## src/rtl/frame_fetch_pkg.sv

```systemverilog
`default_nettype none
// ============================================================================
// Module  : frame_fetch_pkg
// Purpose : Shared types and constants for the frame fetch controller.
// Rev     : 1.0  initial release
// ============================================================================
package frame_fetch_pkg;

   typedef enum logic [1:0] {
      ST_IDLE  = 2'd0,
      ST_FETCH = 2'd1,
      ST_DONE  = 2'd2
   } state_t;

   localparam int PROM_LAT_MAX = 4;
   localparam int INFL_W       = $clog2(PROM_LAT_MAX + 1);
   localparam int UR_CNT_W     = 8;

endpackage
`default_nettype wire

```

## src/rtl/fetch_valid_pipe.sv

```systemverilog
`default_nettype none
// ============================================================================
// Module  : fetch_valid_pipe
// Purpose : PROM read-valid shift register plus count of reads in flight.
// Rev     : 1.0  initial release
// ============================================================================
module fetch_valid_pipe
   import frame_fetch_pkg::*;
#(
   parameter int PROM_LAT = 1
) (
   input  logic              clk,
   input  logic              rst,
   input  logic              i_clr,
   input  logic              i_issue,
   output logic              o_wr,
   output logic [INFL_W-1:0] o_inflight
);

   logic [PROM_LAT-1:0] r_pipe;
   logic [INFL_W-1:0]   r_inflight;

   generate
      if (PROM_LAT == 1) begin : g_single
         always_ff @(posedge clk or posedge rst) begin
            if (rst)        r_pipe <= '0;
            else if (i_clr) r_pipe <= '0;
            else            r_pipe <= i_issue;
         end
      end else begin : g_multi
         always_ff @(posedge clk or posedge rst) begin
            if (rst)        r_pipe <= '0;
            else if (i_clr) r_pipe <= '0;
            else            r_pipe <= {r_pipe[PROM_LAT-2:0], i_issue};
         end
      end
   endgenerate

   // Data emerging during a flush belongs to the previous frame.
   assign o_wr = r_pipe[PROM_LAT-1] & ~i_clr;

   always_ff @(posedge clk or posedge rst) begin
      if (rst) begin
         r_inflight <= '0;
      end else if (i_clr) begin
         r_inflight <= '0;
      end else if (i_issue && !o_wr) begin
         r_inflight <= r_inflight + 1'b1;
      end else if (!i_issue && o_wr) begin
         r_inflight <= r_inflight - 1'b1;
      end
   end

   assign o_inflight = r_inflight;

endmodule
`default_nettype wire

```

## src/rtl/frame_fetch_ctrl.sv

```systemverilog
`default_nettype none
// ============================================================================
// Module  : frame_fetch_ctrl
// Purpose : Paces PROM image reads into the pixel FIFO, restarting each vsync.
// Rev     : 1.0  initial release
// ============================================================================
module frame_fetch_ctrl
   import frame_fetch_pkg::*;
#(
   parameter int ADDR_W     = 8,
   parameter int DATA_W     = 8,
   parameter int IMG_WORDS  = 256,
   parameter int PROM_LAT   = 1,
   parameter int FIFO_DEPTH = 16,
   parameter int LVL_W      = 5
) (
   input  logic                sys_clk,
   input  logic                rst,
   input  logic                i_vs,
   input  logic                i_de,
   input  logic                i_fifo_empty,
   input  logic [LVL_W-1:0]    i_fifo_level,
   output logic                o_prom_ce,
   output logic [ADDR_W-1:0]   o_prom_addr,
   input  logic [DATA_W-1:0]   i_prom_dout,
   output logic                o_fifo_wr,
   output logic [DATA_W-1:0]   o_fifo_din,
   output logic                o_fifo_clr,
   output logic                o_busy,
   output logic                o_underrun,
   output logic [UR_CNT_W-1:0] o_underrun_cnt
);

   state_t              r_state;
   state_t              w_state_nxt;
   logic                r_vs_q;
   logic [ADDR_W-1:0]   r_addr;
   logic                r_underrun;
   logic [UR_CNT_W-1:0] r_ur_cnt;
   logic                w_vs_rise;
   logic                w_issue;
   logic                w_last;
   logic                w_room;
   logic                w_wr;
   logic [INFL_W-1:0]   w_inflight;
   logic [LVL_W:0]      w_occupancy;

   assign w_vs_rise   = i_vs & ~r_vs_q;
   // Reads still in the PROM pipeline already own a FIFO slot.
   assign w_occupancy = {1'b0, i_fifo_level} + (LVL_W+1)'(w_inflight);
   assign w_room      = w_occupancy < (LVL_W+1)'(FIFO_DEPTH);
   assign w_last      = (r_addr == ADDR_W'(IMG_WORDS - 1));

   always_ff @(posedge sys_clk or posedge rst) begin
      if (rst) r_state <= ST_IDLE;
      else     r_state <= w_state_nxt;
   end

   always_comb begin
      w_state_nxt = r_state;
      if (w_vs_rise) begin
         w_state_nxt = ST_FETCH;
      end else begin
         case (r_state)
            ST_FETCH: if (w_issue && w_last) w_state_nxt = ST_DONE;
            default:  w_state_nxt = r_state;
         endcase
      end
   end

   always_comb begin
      w_issue = 1'b0;
      if ((r_state == ST_FETCH) && !w_vs_rise && w_room) w_issue = 1'b1;
      o_busy = (r_state == ST_FETCH) || (w_inflight != '0);
   end

   always_ff @(posedge sys_clk or posedge rst) begin
      if (rst) begin
         r_vs_q     <= 1'b0;
         r_addr     <= '0;
         r_underrun <= 1'b0;
         r_ur_cnt   <= '0;
      end else begin
         r_vs_q <= i_vs;
         if (w_vs_rise) begin
            r_addr     <= '0;
            r_underrun <= 1'b0;
            r_ur_cnt   <= '0;
         end else begin
            if (w_issue) r_addr <= w_last ? '0 : r_addr + 1'b1;
            if (i_de && i_fifo_empty) begin
               r_underrun <= 1'b1;
               if (r_ur_cnt != '1) r_ur_cnt <= r_ur_cnt + 1'b1;
            end
         end
      end
   end

   fetch_valid_pipe #(
      .PROM_LAT (PROM_LAT)
   ) u_valid_pipe (
      .clk        (sys_clk),
      .rst        (rst),
      .i_clr      (w_vs_rise),
      .i_issue    (w_issue),
      .o_wr       (w_wr),
      .o_inflight (w_inflight)
   );

   assign o_prom_ce      = w_issue;
   assign o_prom_addr    = r_addr;
   assign o_fifo_wr      = w_wr;
   assign o_fifo_din     = w_wr ? i_prom_dout : '0;
   assign o_fifo_clr     = w_vs_rise;
   assign o_underrun     = r_underrun;
   assign o_underrun_cnt = r_ur_cnt;

endmodule
`default_nettype wire

```

## config.mk

```make
export PLATFORM = ihp-sg13g2
export DESIGN_NAME = frame_fetch_ctrl
export DESIGN_NICKNAME = d
export VERILOG_FILES = /design/src/rtl/frame_fetch_pkg.sv /design/src/rtl/fetch_valid_pipe.sv /design/src/rtl/frame_fetch_ctrl.sv
export SDC_FILE = /design/constraint.sdc
export NUM_CORES = 1
export LEC_CHECK = 0
export BUFFER_PORTS_ARGS = -buffer_cell sg13g2_buf_1
export CAP_MARGIN = 20
export CELL_PAD_IN_SITES_DETAIL_PLACEMENT = 1
export CELL_PAD_IN_SITES_GLOBAL_PLACEMENT = 2
export CORE_UTILIZATION = 32
export CTS_BUF_LIST = sg13g2_buf_8 sg13g2_buf_16
export CTS_CLUSTER_SIZE = 4
export DETAILED_ROUTE_END_ITERATION = 8
export HOLD_SLACK_MARGIN = 0.02
export PLACE_DENSITY_LB_ADDON = 0.1
export SKIP_LAST_GASP = 1
export SLEW_MARGIN = 10
export SYNTH_ARGS = -nofsm -noshare
export SYNTH_HDL_FRONTEND = slang
export SYNTH_SLANG_ARGS = --single-unit
export TNS_END_PERCENT = 100
```

## constraint.sdc

```tcl
create_clock -name sys_clk -period 1.3 [get_ports sys_clk]
set_input_delay 0.065 -clock sys_clk [delete_from_list [all_inputs] [get_ports sys_clk]]
set_output_delay 0.065 -clock sys_clk [all_outputs]
set_load 0.03 [all_outputs]
```

After elaboration in Yosys (flattened, before gate mapping)
Cells that the tools add are included.

word-level totals
  register bits after elaboration = 24
  input bits = 18
  output and inout port bits = 29
  word-level logic and storage cells = 56

operators by class
  $add $sub $neg = 5
  order comparisons = 1
  equal/unequal tests = 3
  muxes and demuxes = 17
  bitwise operators = 4
  reductions and logical operators = 19

operators by type and width
  operator                                                                       count
  8-bit two-way mux                                                              7
  8-bit by 1-bit adder with 8-bit output (second input constant)                 2
  2-bit nonzero test                                                             5
  3-bit two-way mux                                                              3
  8-bit == test (second input constant)                                          1
  8-bit inequality test (second input constant)                                  1
  5-bit by 3-bit adder with 6-bit output                                         1
  1-bit logical AND                                                              6
  6-bit by 5-bit less-than comparator with 1-bit output (second input constant)  1
  2-bit two-way mux                                                              3
  3-bit nonzero test                                                             2
  1-bit two-way mux                                                              4
  2-bit AND reduction                                                            2
  3-bit by 1-bit adder with 3-bit output (second input constant)                 1
  1-bit logical NOT                                                              3
  3-bit by 1-bit subtractor with 3-bit output (second input constant)            1
  1-bit AND                                                                      2
  2-bit by 1-bit == test with 1-bit output (second input constant)               1
  1-bit inverter                                                                 2
  1-bit logical OR                                                               1

Logic depth before layout (Yosys ltp)
Gate-level depths: netlist of the first run.

  depth after elaboration = 11
  gate-level depth with buffers = 8
  mapped depth without buffers = 7

Cells and area by module
From an unflattened synthesis of the first run, not the netlist that was laid out.

second synthesis, totals
  cell total of the unflattened synthesis = 134
  area, all modules = 2307.9 µm²

by module, submodules not included
  module            times used  cells an instance  area each (µm²)
  frame_fetch_ctrl  1           112                1912.4
  fetch_valid_pipe  1           22                 395.5

Least setup slack after synthesis of the first run
Ideal clock, no wire load.

  kind = reg2reg
  start = register r_addr[0], in the netlist o_prom_addr[0]
  end = register r_addr[7], in the netlist o_prom_addr[7]
  library setup time = 0.129 ns
  data arrival time = 0.953 ns
  path slack = 0.218 ns
  stages on the path, launching flop included = 5
  path buffers = 0
  clock period less this slack = 1.082 ns
  path through = dfrbpq_1 > and4_1 > nand4_1 > or4_1 > o21ai_1

between the ends
  cells in the longest elaborated chain, start to end = 4

RTL lines
  element                                                                         RTL line                                        source
  start, declared                                                                 frame_fetch_ctrl.sv:37                          logic [ADDR_W-1:0] r_addr;
  start signal, assigned                                                          frame_fetch_ctrl.sv:90                          if (w_issue) r_addr <= w_last ? '0 : r_addr + 1'b1;
  8-bit by 1-bit adder with 8-bit output / 8-bit == test (equally long branches)  frame_fetch_ctrl.sv:90, frame_fetch_ctrl.sv:52
  8-bit two-way mux * (2 in a row)                                                frame_fetch_ctrl.sv:90
  8-bit two-way mux *                                                             frame_fetch_ctrl.sv:85                          if (w_vs_rise) begin

Every way passes the cells marked *; elsewhere a longest branch is shown, timed or not. The select of a mux whose other input is x is not followed.
A chain may end at the register's enable or synchronous reset.

Worst setup path after layout of the first run
  start = register r_vs_q
  end = output o_prom_ce

between the ends
  cells in the longest elaborated chain, start to end = 6

RTL lines
  element                         RTL line                source
  start, declared                 frame_fetch_ctrl.sv:36  logic r_vs_q;
  start signal, assigned          frame_fetch_ctrl.sv:84  r_vs_q <= i_vs;
  1-bit inverter                  frame_fetch_ctrl.sv:48  assign w_vs_rise = i_vs & ~r_vs_q;
  1-bit AND                       frame_fetch_ctrl.sv:48
  1-bit logical NOT               frame_fetch_ctrl.sv:73  if ((r_state == ST_FETCH) && !w_vs_rise && w_room) w_issue = 1'b1;
  1-bit logical AND (2 in a row)  frame_fetch_ctrl.sv:73
  1-bit two-way mux               frame_fetch_ctrl.sv:73
  end, declared                   frame_fetch_ctrl.sv:23  output logic o_prom_ce,

Every way passes these cells.

==> results of run 1 <==
==> sequential cells by signal, indices dropped and copies added (netlist names) <==
signal / count
o_underrun: 1
u_valid_pipe.o_inflight: 3
o_prom_addr: 8
o_underrun_cnt: 8
r_state: 2
r_vs_q: 1
u_valid_pipe.r_pipe: 1
==> metal layers <==
| layer | wire length (µm) | vias to the layer above |
|---|---|---|
| Metal1 | - | 642 |
| Metal2 | 2870 | 510 |
| Metal3 | 2380 | 2 |
| Metal4 | 12 | 0 |
| Metal5 | 0 | - |
==> cells by family (layout without fill, tap and decap cells) <==
group / Yosys count / after routing / synth area share (%)
AND/OR/NAND/NOR: 82 / 82 / 32.5
flip-flops: 24 / 24 / 49.3
multiplexers: 2 / 2 / 2.36
AO/OA/AOI/OAI: 22 / 22 / 8.68
buffers and inverters: 13 / 71 / 4.72
XOR/XNOR: 4 / 4 / 2.44
==> per-stage QoR <==
| step | std cells | total power [mW] | utilization, % | cell area (µm²) |
|---|---|---|---|---|
| finish | 205 | 2.07 | 40.1 | 2870 |
| global route | 205 | 2.17 | 40.1 | 2870 |
| CTS | 205 | 2.08 | 40.1 | 2860 |
| detailed placement | 200 | 1.62 | 38.4 | 2750 |
| global placement | 200 | 1.60 | 38.4 | 2750 |
| floorplan | 147 | 1.50 | - | 2380 |
==> worst max-delay path, cell delays in order (launching register included) <==
cell and delay (ns):
dfrbpq_1 0.17, nand2b_2 0.09, inv_2 0.04, or4_1 0.20, a21o_2 0.19, inv_4 0.07, buf_1 0.11, buf_2 0.13
==> placed cells by master, fill, tap and decap left out <==
master / count
nand2_1: 12
and3_1: 3
dfrbpq_1: 24
nand2b_1: 3
nor3_2: 1
nand3b_1: 2
o21ai_1: 8
a21o_1: 1
nand4_1: 5
nor3_1: 4
or4_1: 4
buf_8: 5
mux2_1: 1
xor2_1: 1
mux4_1: 1
a21oi_1: 12
or3_1: 2
inv_2: 1
buf_2: 2
nand3_1: 5
inv_1: 5
a21o_2: 1
inv_4: 1
buf_1: 57
and2_1: 13
nor2_1: 19
xnor2_1: 3
nor4_1: 1
nand2b_2: 1
nor2b_1: 4
and4_1: 3
==> power groups by stage <==
stage / clock (mW) / combinational [mW] / sequential [mW]
6_report: 0.459 / 0.404 / 1.20
5_1_grt: 0.501 / 0.449 / 1.22
4_1_cts: 0.471 / 0.408 / 1.21
3_5_place_dp: 0 / 0.406 / 1.21
3_3_place_gp: 0 / 0.395 / 1.21
2_1_floorplan: 0 / 0.245 / 1.25
==> layout make-up <==
class	count	area share, %
Multi-Input combinational cell	110	38.3
Clock buffer	5	4.11
Inverter	7	1.58
Timing Repair Buffer	59	15.1
Sequential cell	24	41.0
==> path summary, 6_finish.rpt <==
path                       startpoint                end  slack [ns]  cells past startpoint
setup reg to reg               r_vs_q     o_prom_addr[3]        0.11                      7
hold / removal                   i_vs             r_vs_q        0.03                      1
min in group asynchronous         rst  o_underrun_cnt[6]        0.27                      2
setup / recovery               r_vs_q          o_prom_ce        0.10                      7
hold reg to reg            o_underrun         o_underrun        0.29                      2
max in group asynchronous         rst         o_underrun        0.74                      3
==> impl_metrics.py, run 1 <==
metrics = {
    "worst_hold_path": {
        "hold_path_class": "input pin to flip-flop",
    },
    "yosys": {
        "synth_ff_type": "dfrbpq_1",
        "synth.most_common_cell": "dfrbpq_1",
        "syn-mean-instance-area_um2": 16.2,
        "syn_nets": 165,
        "ys_ff_latch": 24,
        "synth_top_area_share_pct": 49.3,
        "yosysUniqueCellTypes": 30,
        "syn_inst": 147,
        "synth_commonest_cells": "dfrbpq_1, nor2_1, and2_1, a21oi_1, nand2_1",
        "syn-cell-area_um2": 2380,
        "ys_seq_area_share_pct": 49.3,
        "synthTopCellsByArea": "dfrbpq_1, nor2_1, and2_1, a21oi_1, nand2_1",
        "yosysWarningCount": 1,
        "yosysTopAreaCell": "dfrbpq_1",
    },
    "pwr": {
        "peakVddDrop_uv": 7260,
        "p_sw_share_pct": 23.8,
        "p_comb_share_pct": 19.6,
        "pwr-share-clk_pct": 22.2,
        "p_sw_uw": 492,
        "p_leak_nw": 257,
        "internal_power_mw": 1.58,
        "power.density_nw_per_um2": 721,
        "sequentialPowerShare_pct": 58.2,
    },
    "clock_network": {
        "cts_resized": 0,
        "cts.path.max_buffers": 2,
        "tritoncts": "built",
        "clock_latency_ns": 0.14,
        "cts_setup_buffers": 0,
        "root_buffer": "buf_8",
        "cts.sinks": 24,
        "clk_pin_slew_ns": 0.03,
        "cts-htree-levels": 2,
        "cts_buffers": 5,
        "cts_hold_buf": 0,
    },
    "placement": {
        "hpwl_um": 4330,
        "io_buffers": 46,
        "dp_slack_ns": 0.0887,
        "routabilityCongestion": 0.509,
    },
    "timing": {
        "hold_violations": 0,
        "drv_slew": 0,
        "drv_fanout": 0,
        "timing.final.ws_setup_ns": 0.103,
        "fin_crit_ns": 1.20,
        "setup_tns_ns": 0,
        "hold_ws_ns": 0.0317,
        "fin_skew_ns": 0.00248,
        "setup_viol": 0,
        "max_freq_ghz": 0.836,
        "worst_pin_slew_ns": 0.218,
        "finalCritPeriodShare_pct": 92.1,
        "relSlewSlack_pct": 91.3,
        "rsz0062_at_grt": "false",
    },
    "global_route": {
        "grt.metal3_usage_pct": 7.99,
        "top_usage_layer": "Metal2",
        "grt_overflow": 0,
        "grt_max_degree": 9,
        "grtUsagemetal4_pct": 0,
        "grt_pass1_vias": 1287,
        "grt_util_metal2_pct": 13.1,
        "grt_pass1_wl_um": 8360,
        "antenna_found_initial": 0,
        "grtUsageTotal_pct": 5.12,
    },
    "floorplanning": {
        "n_tap_cell": 0,
        "core_area_um2": 7150,
        "initial_utilization_pct": 33.4,
        "die_x_um": 121,
        "die_area_um2": 14700,
        "num_rows": 22,
        "pin_count": 47,
        "die_h_um": 121,
    },
    "cells_and_area": {
        "drive_above_1_share_pct": 5.85,
        "multi_input_area_um2": 1100,
        "fillCellCount": 534,
        "antenna_cells": 0,
        "syn_to_final_growth_pct": 20.3,
        "seq_area_um2": 1180,
        "nNetsFinal": 225,
    },
    "route": {
        "drt_iter0_markers": 38,
        "vias": 1154,
        "vias_per_cell": 5.63,
        "wl_um": 5270,
        "drcViolationCount": 0,
        "dr.pass1.iters": 3,
        "ant_nets": 0,
        "wl_per_cell_um": 25.7,
    },
    "worst_setup_path": {
        "worstSetupStartpointType": "flip-flop",
        "crit_fanout": 7,
        "required_ns": 1.24,
        "crit_arrival_ns": 1.13,
        "path_class": "flip-flop to output port",
        "end_kind": "output port",
    },
    "outcome": {
        "status": "finished clean",
    },
    "run": {
        "drv_cap": 0,
    },
}
No activity file was read; power rests on OpenSTA's default activity.
==> run 2, diff against run 1 <==
- REMOVE_ABC_BUFFERS: unset -> 1
==> impl_metrics.py, run 2 (synthesis gave the netlist of run 1 again) <==
metrics = {
    "floorplanning": {
        "die_h_um": 121,
        "die_x_um": 121,
        "num_rows": 22,
        "n_tap_cell": 0,
        "initial_utilization_pct": 33.4,
        "pin_count": 47,
        "die_area_um2": 14700,
        "core_area_um2": 7150,
    },
    "timing": {
        "hold_ws_ns": 0.0409,
        "max_freq_ghz": 0.840,
        "timing.final.ws_setup_ns": 0.109,
        "finalCritPeriodShare_pct": 91.6,
        "rsz0062_at_grt": "false",
        "drv_fanout": 0,
        "hold_violations": 0,
        "relSlewSlack_pct": 91.2,
        "fin_crit_ns": 1.19,
        "worst_pin_slew_ns": 0.220,
        "drv_slew": 0,
        "fin_skew_ns": 0.00127,
        "setup_viol": 0,
    },
    "route": {
        "metal2_length_um": 3050,
        "drt_iter0_markers": 29,
        "vias": 1204,
        "wl_metal4_um": 82,
        "vias_per_cell": 5.87,
        "drcViolationCount": 0,
        "dr_wl_metal3_um": 2270,
        "dr.pass1.iters": 4,
        "wl_per_cell_um": 26.3,
        "wl_um": 5400,
        "ant_nets": 0,
    },
    "worst_setup_path": {
        "end_kind": "output port",
        "critPathSlowestCell": "dfrbpq_1",
        "reg2reg_from": "u_valid_pipe.o_inflight[2]",
        "required_ns": 1.24,
        "worstSetupStartpointType": "flip-flop",
        "crit_arrival_ns": 1.13,
        "worst-path-buf-inv": 3,
        "reg2reg_to": "o_prom_addr[7]",
        "r2r_slack_ns": 0.13,
        "cpPeakStageDelay_ns": 0.21,
        "path_class": "flip-flop to output port",
        "rr_worst_depth": 6,
        "crit_family": "buffers and inverters",
        "crit_fanout": 7,
        "cp_cell_sequence": "and3_1 > or4_1 > a21o_2 > inv_4 > buf_1 > buf_2",
    },
    "pwr": {
        "p_sw_uw": 499,
        "p_sw_share_pct": 24.0,
        "internal_power_mw": 1.58,
        "sequentialPowerShare_pct": 58.0,
        "pwr-share-clk_pct": 22.3,
        "peakVddDrop_uv": 5040,
        "p_comb_share_pct": 19.7,
        "power.density_nw_per_um2": 723,
        "p_leak_nw": 259,
    },
    "global_route": {
        "grt_pass1_wl_um": 8300,
        "antenna_found_initial": 0,
        "grt_overflow": 0,
        "grtUsageTotal_pct": 5.19,
        "grt_max_degree": 9,
        "grt_pass1_vias": 1261,
    },
    "clock_network": {
        "tritoncts": "built",
        "cts_buffers": 5,
        "cts.sinks": 24,
        "cts.path.max_buffers": 2,
        "cts_setup_buffers": 0,
        "clk_pin_slew_ns": 0.03,
        "cts-htree-levels": 2,
        "clock_latency_ns": 0.14,
        "cts_hold_buf": 0,
        "root_buffer": "buf_8",
    },
    "cells_and_area": {
        "layout_commonest_cell": "buf_1",
        "fin_util_pct": 40.1,
        "drive_above_1_share_pct": 5.85,
        "layout_common_cells": "buf_1, dfrbpq_1, nor2_1, and2_1",
        "syn_to_final_growth_pct": 20.3,
        "antenna_cells": 0,
        "nNetsFinal": 225,
    },
    "placement": {
        "dp_slack_ns": 0.118,
        "io_buffers": 46,
        "hpwl_um": 4420,
        "routabilityCongestion": 0.508,
    },
    "worst_hold_path": {
        "holdPathStages": 1,
        "hold_path_class": "input pin to flip-flop",
        "worstHoldStart": "i_vs",
        "hold_end": "r_vs_q",
    },
    "outcome": {
        "status": "finished clean",
    },
    "run": {
        "drv_cap": 0,
    },
}
==> run 2: worst register-to-register path, stage by stage, from the launching register on <==
cell,delay [ns]
dfrbpq_1,0.21
and3_1,0.10
or4_1,0.19
a21o_2,0.18
buf_2,0.13
or4_1,0.19
o21ai_1,0.04
==> run 2: stage by stage <==
stage               cell area, µm²  power (mW)  instances  TNS (ns)
floorplan                     2320        1.48        141    -0.267
global placement              2750        1.61        200         0
detailed placement            2750        1.62        200         0
CTS                           2860        2.09        205         0
global route                  2870        2.18        205         0
finish                        2870        2.07        205         0
==> run 2: worst max path at each step <==
stage,start,to,slack (ns),cells after the start
5_1_grt,r_vs_q,o_prom_ce,0.02,7
3_3_place_gp,u_valid_pipe.o_inflight[2],r_state[1],0.16,6
3_5_place_dp,u_valid_pipe.o_inflight[2],r_state[1],0.12,6
4_1_cts,u_valid_pipe.o_inflight[2],o_prom_ce,0.04,6
6_report,u_valid_pipe.o_inflight[2],o_prom_ce,0.11,6
2_1_floorplan,r_vs_q,u_valid_pipe.o_inflight[1],-0.10,6
==> run 2: power by group through the flow <==
stage | combinational [mW] | clock [mW] | sequential (mW)
final | 0.408 | 0.462 | 1.20
after global routing | 0.453 | 0.505 | 1.22
after global placement | 0.402 | 0 | 1.21
after detailed placement | 0.409 | 0 | 1.21
after CTS | 0.411 | 0.478 | 1.21
after floorplan | 0.227 | 0 | 1.25
==> run 2: layout make-up <==
type	count	area, µm²
fill	527	4280
sequential	24	1180
multi-input combinational	110	1100
timing repair buffer	59	432
clock buffer	5	118
inverter	7	45.4
==> run 2: what timing repair did <==
item / in CTS / in global routing
endpoints found under the hold margin: 0 / 0
resized for setup: 0 / 2
endpoints found under the setup margin: 0 / 1
==> run 2: metal layers <==
layer	GRT usage, %	part of all wire, %
Metal2	13.0	56
Metal3	8.31	42
Metal4	0	1.5
Metal5	0	0
==> run 3, diff against run 2 <==
- PLACE_DENSITY: unset -> 0.89
- PLACE_DENSITY_LB_ADDON: 0.1 -> unset
==> impl_metrics.py, run 3 (synthesis gave the netlist of run 1 again) <==
metrics = {
    "timing": {
        "finalCritPeriodShare_pct": 92.3,
        "rsz0062_at_grt": "false",
        "fin_skew_ns": 0.00182,
        "worst_pin_slew_ns": 0.232,
        "drv_fanout": 0,
        "max_freq_ghz": 0.833,
        "setup_tns_ns": 0,
        "drv_slew": 0,
        "hold_violations": 0,
        "fin_crit_ns": 1.20,
        "setup_viol": 0,
        "relSlewSlack_pct": 90.8,
    },
    "outcome": {
        "status": "finished clean",
    },
    "worst_setup_path": {
        "path_class": "flip-flop to flip-flop",
        "rr_worst_depth": 7,
        "crit_arrival_ns": 1.21,
        "crit_fanout": 7,
        "reg2reg_to": "o_prom_addr[5]",
        "r2r_slack_ns": 0.1,
        "required_ns": 1.31,
        "worstSetupStartpointType": "flip-flop",
        "reg2reg_from": "r_vs_q",
        "end_kind": "flip-flop",
    },
    "placement": {
        "routabilityCongestion": 0.483,
        "numPlacedInstances": 199,
        "hpwl_um": 4040,
        "placed_area_um2": 2740,
        "io_buffers": 46,
    },
    "global_route": {
        "grt_pass1_wl_um": 7740,
        "grt_pass1_vias": 1265,
        "antenna_found_initial": 0,
        "grt_overflow": 0,
        "grtUsageTotal_pct": 4.72,
        "grt_max_degree": 9,
    },
    "cells_and_area": {
        "instances_no_fill": 204,
        "drive_above_1_share_pct": 4.90,
        "syn_to_final_growth_pct": 19.9,
        "post-route-cell-area_um2": 2860,
        "layout_commonest_cell": "buf_1",
        "layout_common_cells": "buf_1, dfrbpq_1, nor2_1, and2_1",
        "antenna_cells": 0,
        "nNetsFinal": 224,
    },
    "route": {
        "dr_wl_metal3_um": 2010,
        "vias_per_cell": 5.66,
        "vias": 1154,
        "dr.pass1.iters": 4,
        "ant_nets": 0,
        "wl_um": 4880,
        "wl_metal4_um": 25,
        "metal2_length_um": 2840,
        "wl_per_cell_um": 23.9,
        "drt_iter0_markers": 24,
        "drcViolationCount": 0,
    },
    "clock_network": {
        "clk_pin_slew_ns": 0.03,
        "cts-htree-levels": 2,
        "root_buffer": "buf_8",
        "cts.sinks": 24,
        "tritoncts": "built",
        "cts_buffers": 5,
        "cts.path.max_buffers": 2,
        "clock_latency_ns": 0.14,
    },
    "pwr": {
        "p_leak_nw": 260,
        "peakVddDrop_uv": 7940,
        "power.density_nw_per_um2": 719,
    },
    "worst_hold_path": {
        "worstHoldStart": "i_vs",
        "holdPathStages": 1,
        "hold_end": "r_vs_q",
        "hold_path_class": "input pin to flip-flop",
    },
    "floorplanning": {
        "die_x_um": 121,
        "core_area_um2": 7150,
        "initial_utilization_pct": 33.4,
        "die_h_um": 121,
        "num_rows": 22,
        "pin_count": 47,
        "die_area_um2": 14700,
        "n_tap_cell": 0,
    },
    "run": {
        "drv_cap": 0,
    },
}
-- run 3: metrics by stage --
stage	setup WS, ns	hold slack, ns	util (%)	power (mW)
floorplan	-0.105	0.0972	-	1.48
global placement	0.122	0.190	38.3	1.60
detailed placement	0.0848	0.190	38.3	1.61
CTS	0.0759	0.0389	40.0	2.07
global route	0.0198	0.0345	40.0	2.15
finish	0.0999	0.0401	40.0	2.05
-- run 3: worst max-delay path, stage by stage (launching register included) --
cell,delay [ns]
dfrbpq_1,0.17
nand2b_2,0.09
inv_2,0.05
or4_1,0.20
a21o_2,0.19
buf_1,0.14
or3_1,0.16
a21oi_1,0.08
-- run 3: worst max path at each step --
stage	to	startpoint	slack, ns	cells after the start
detailed placement	o_prom_addr[3]	r_vs_q	0.08	7
global route	o_prom_addr[3]	r_vs_q	0.02	7
CTS	o_prom_addr[3]	r_vs_q	0.08	7
global placement	o_prom_addr[3]	r_vs_q	0.12	7
finish	o_prom_addr[5]	r_vs_q	0.1	7
floorplan	u_valid_pipe.o_inflight[1]	r_vs_q	-0.10	6
-- run 3: repair_timing --
action / in CTS / in global routing
gates resized for setup: 0 / 1
endpoints found under the setup margin: 0 / 1
hold endpoints to repair: 0 / 0
hold buffers: 0 / 0
setup buffers: 0 / 0
-- run 3: final cells by class --
cell class / instances / area [µm²]
inverter: 7 / 45.4
timing repair buffer: 58 / 421
sequential: 24 / 1180
clock buffer: 5 / 118
multi-input combinational: 110 / 1100
fill: 525 / 4290
-- run 3: layer usage --
| layer | global-route usage (%) | vias up | part of all wire, % |
|---|---|---|---|
| Metal2 | 12.1 | 505 | 58 |
| Metal5 | 0 | - | 0 |
| Metal4 | 0 | 0 | 0.51 |
| Metal3 | 7.39 | 6 | 41 |
| Metal1 | - | 643 | - |
-- run 3: power by group --
group / internal (mW) / switching (mW)
Sequential: 1.13 / 0.0822
Clock: 0.283 / 0.174
Combinational: 0.152 / 0.228
Total: 1.57 / 0.484
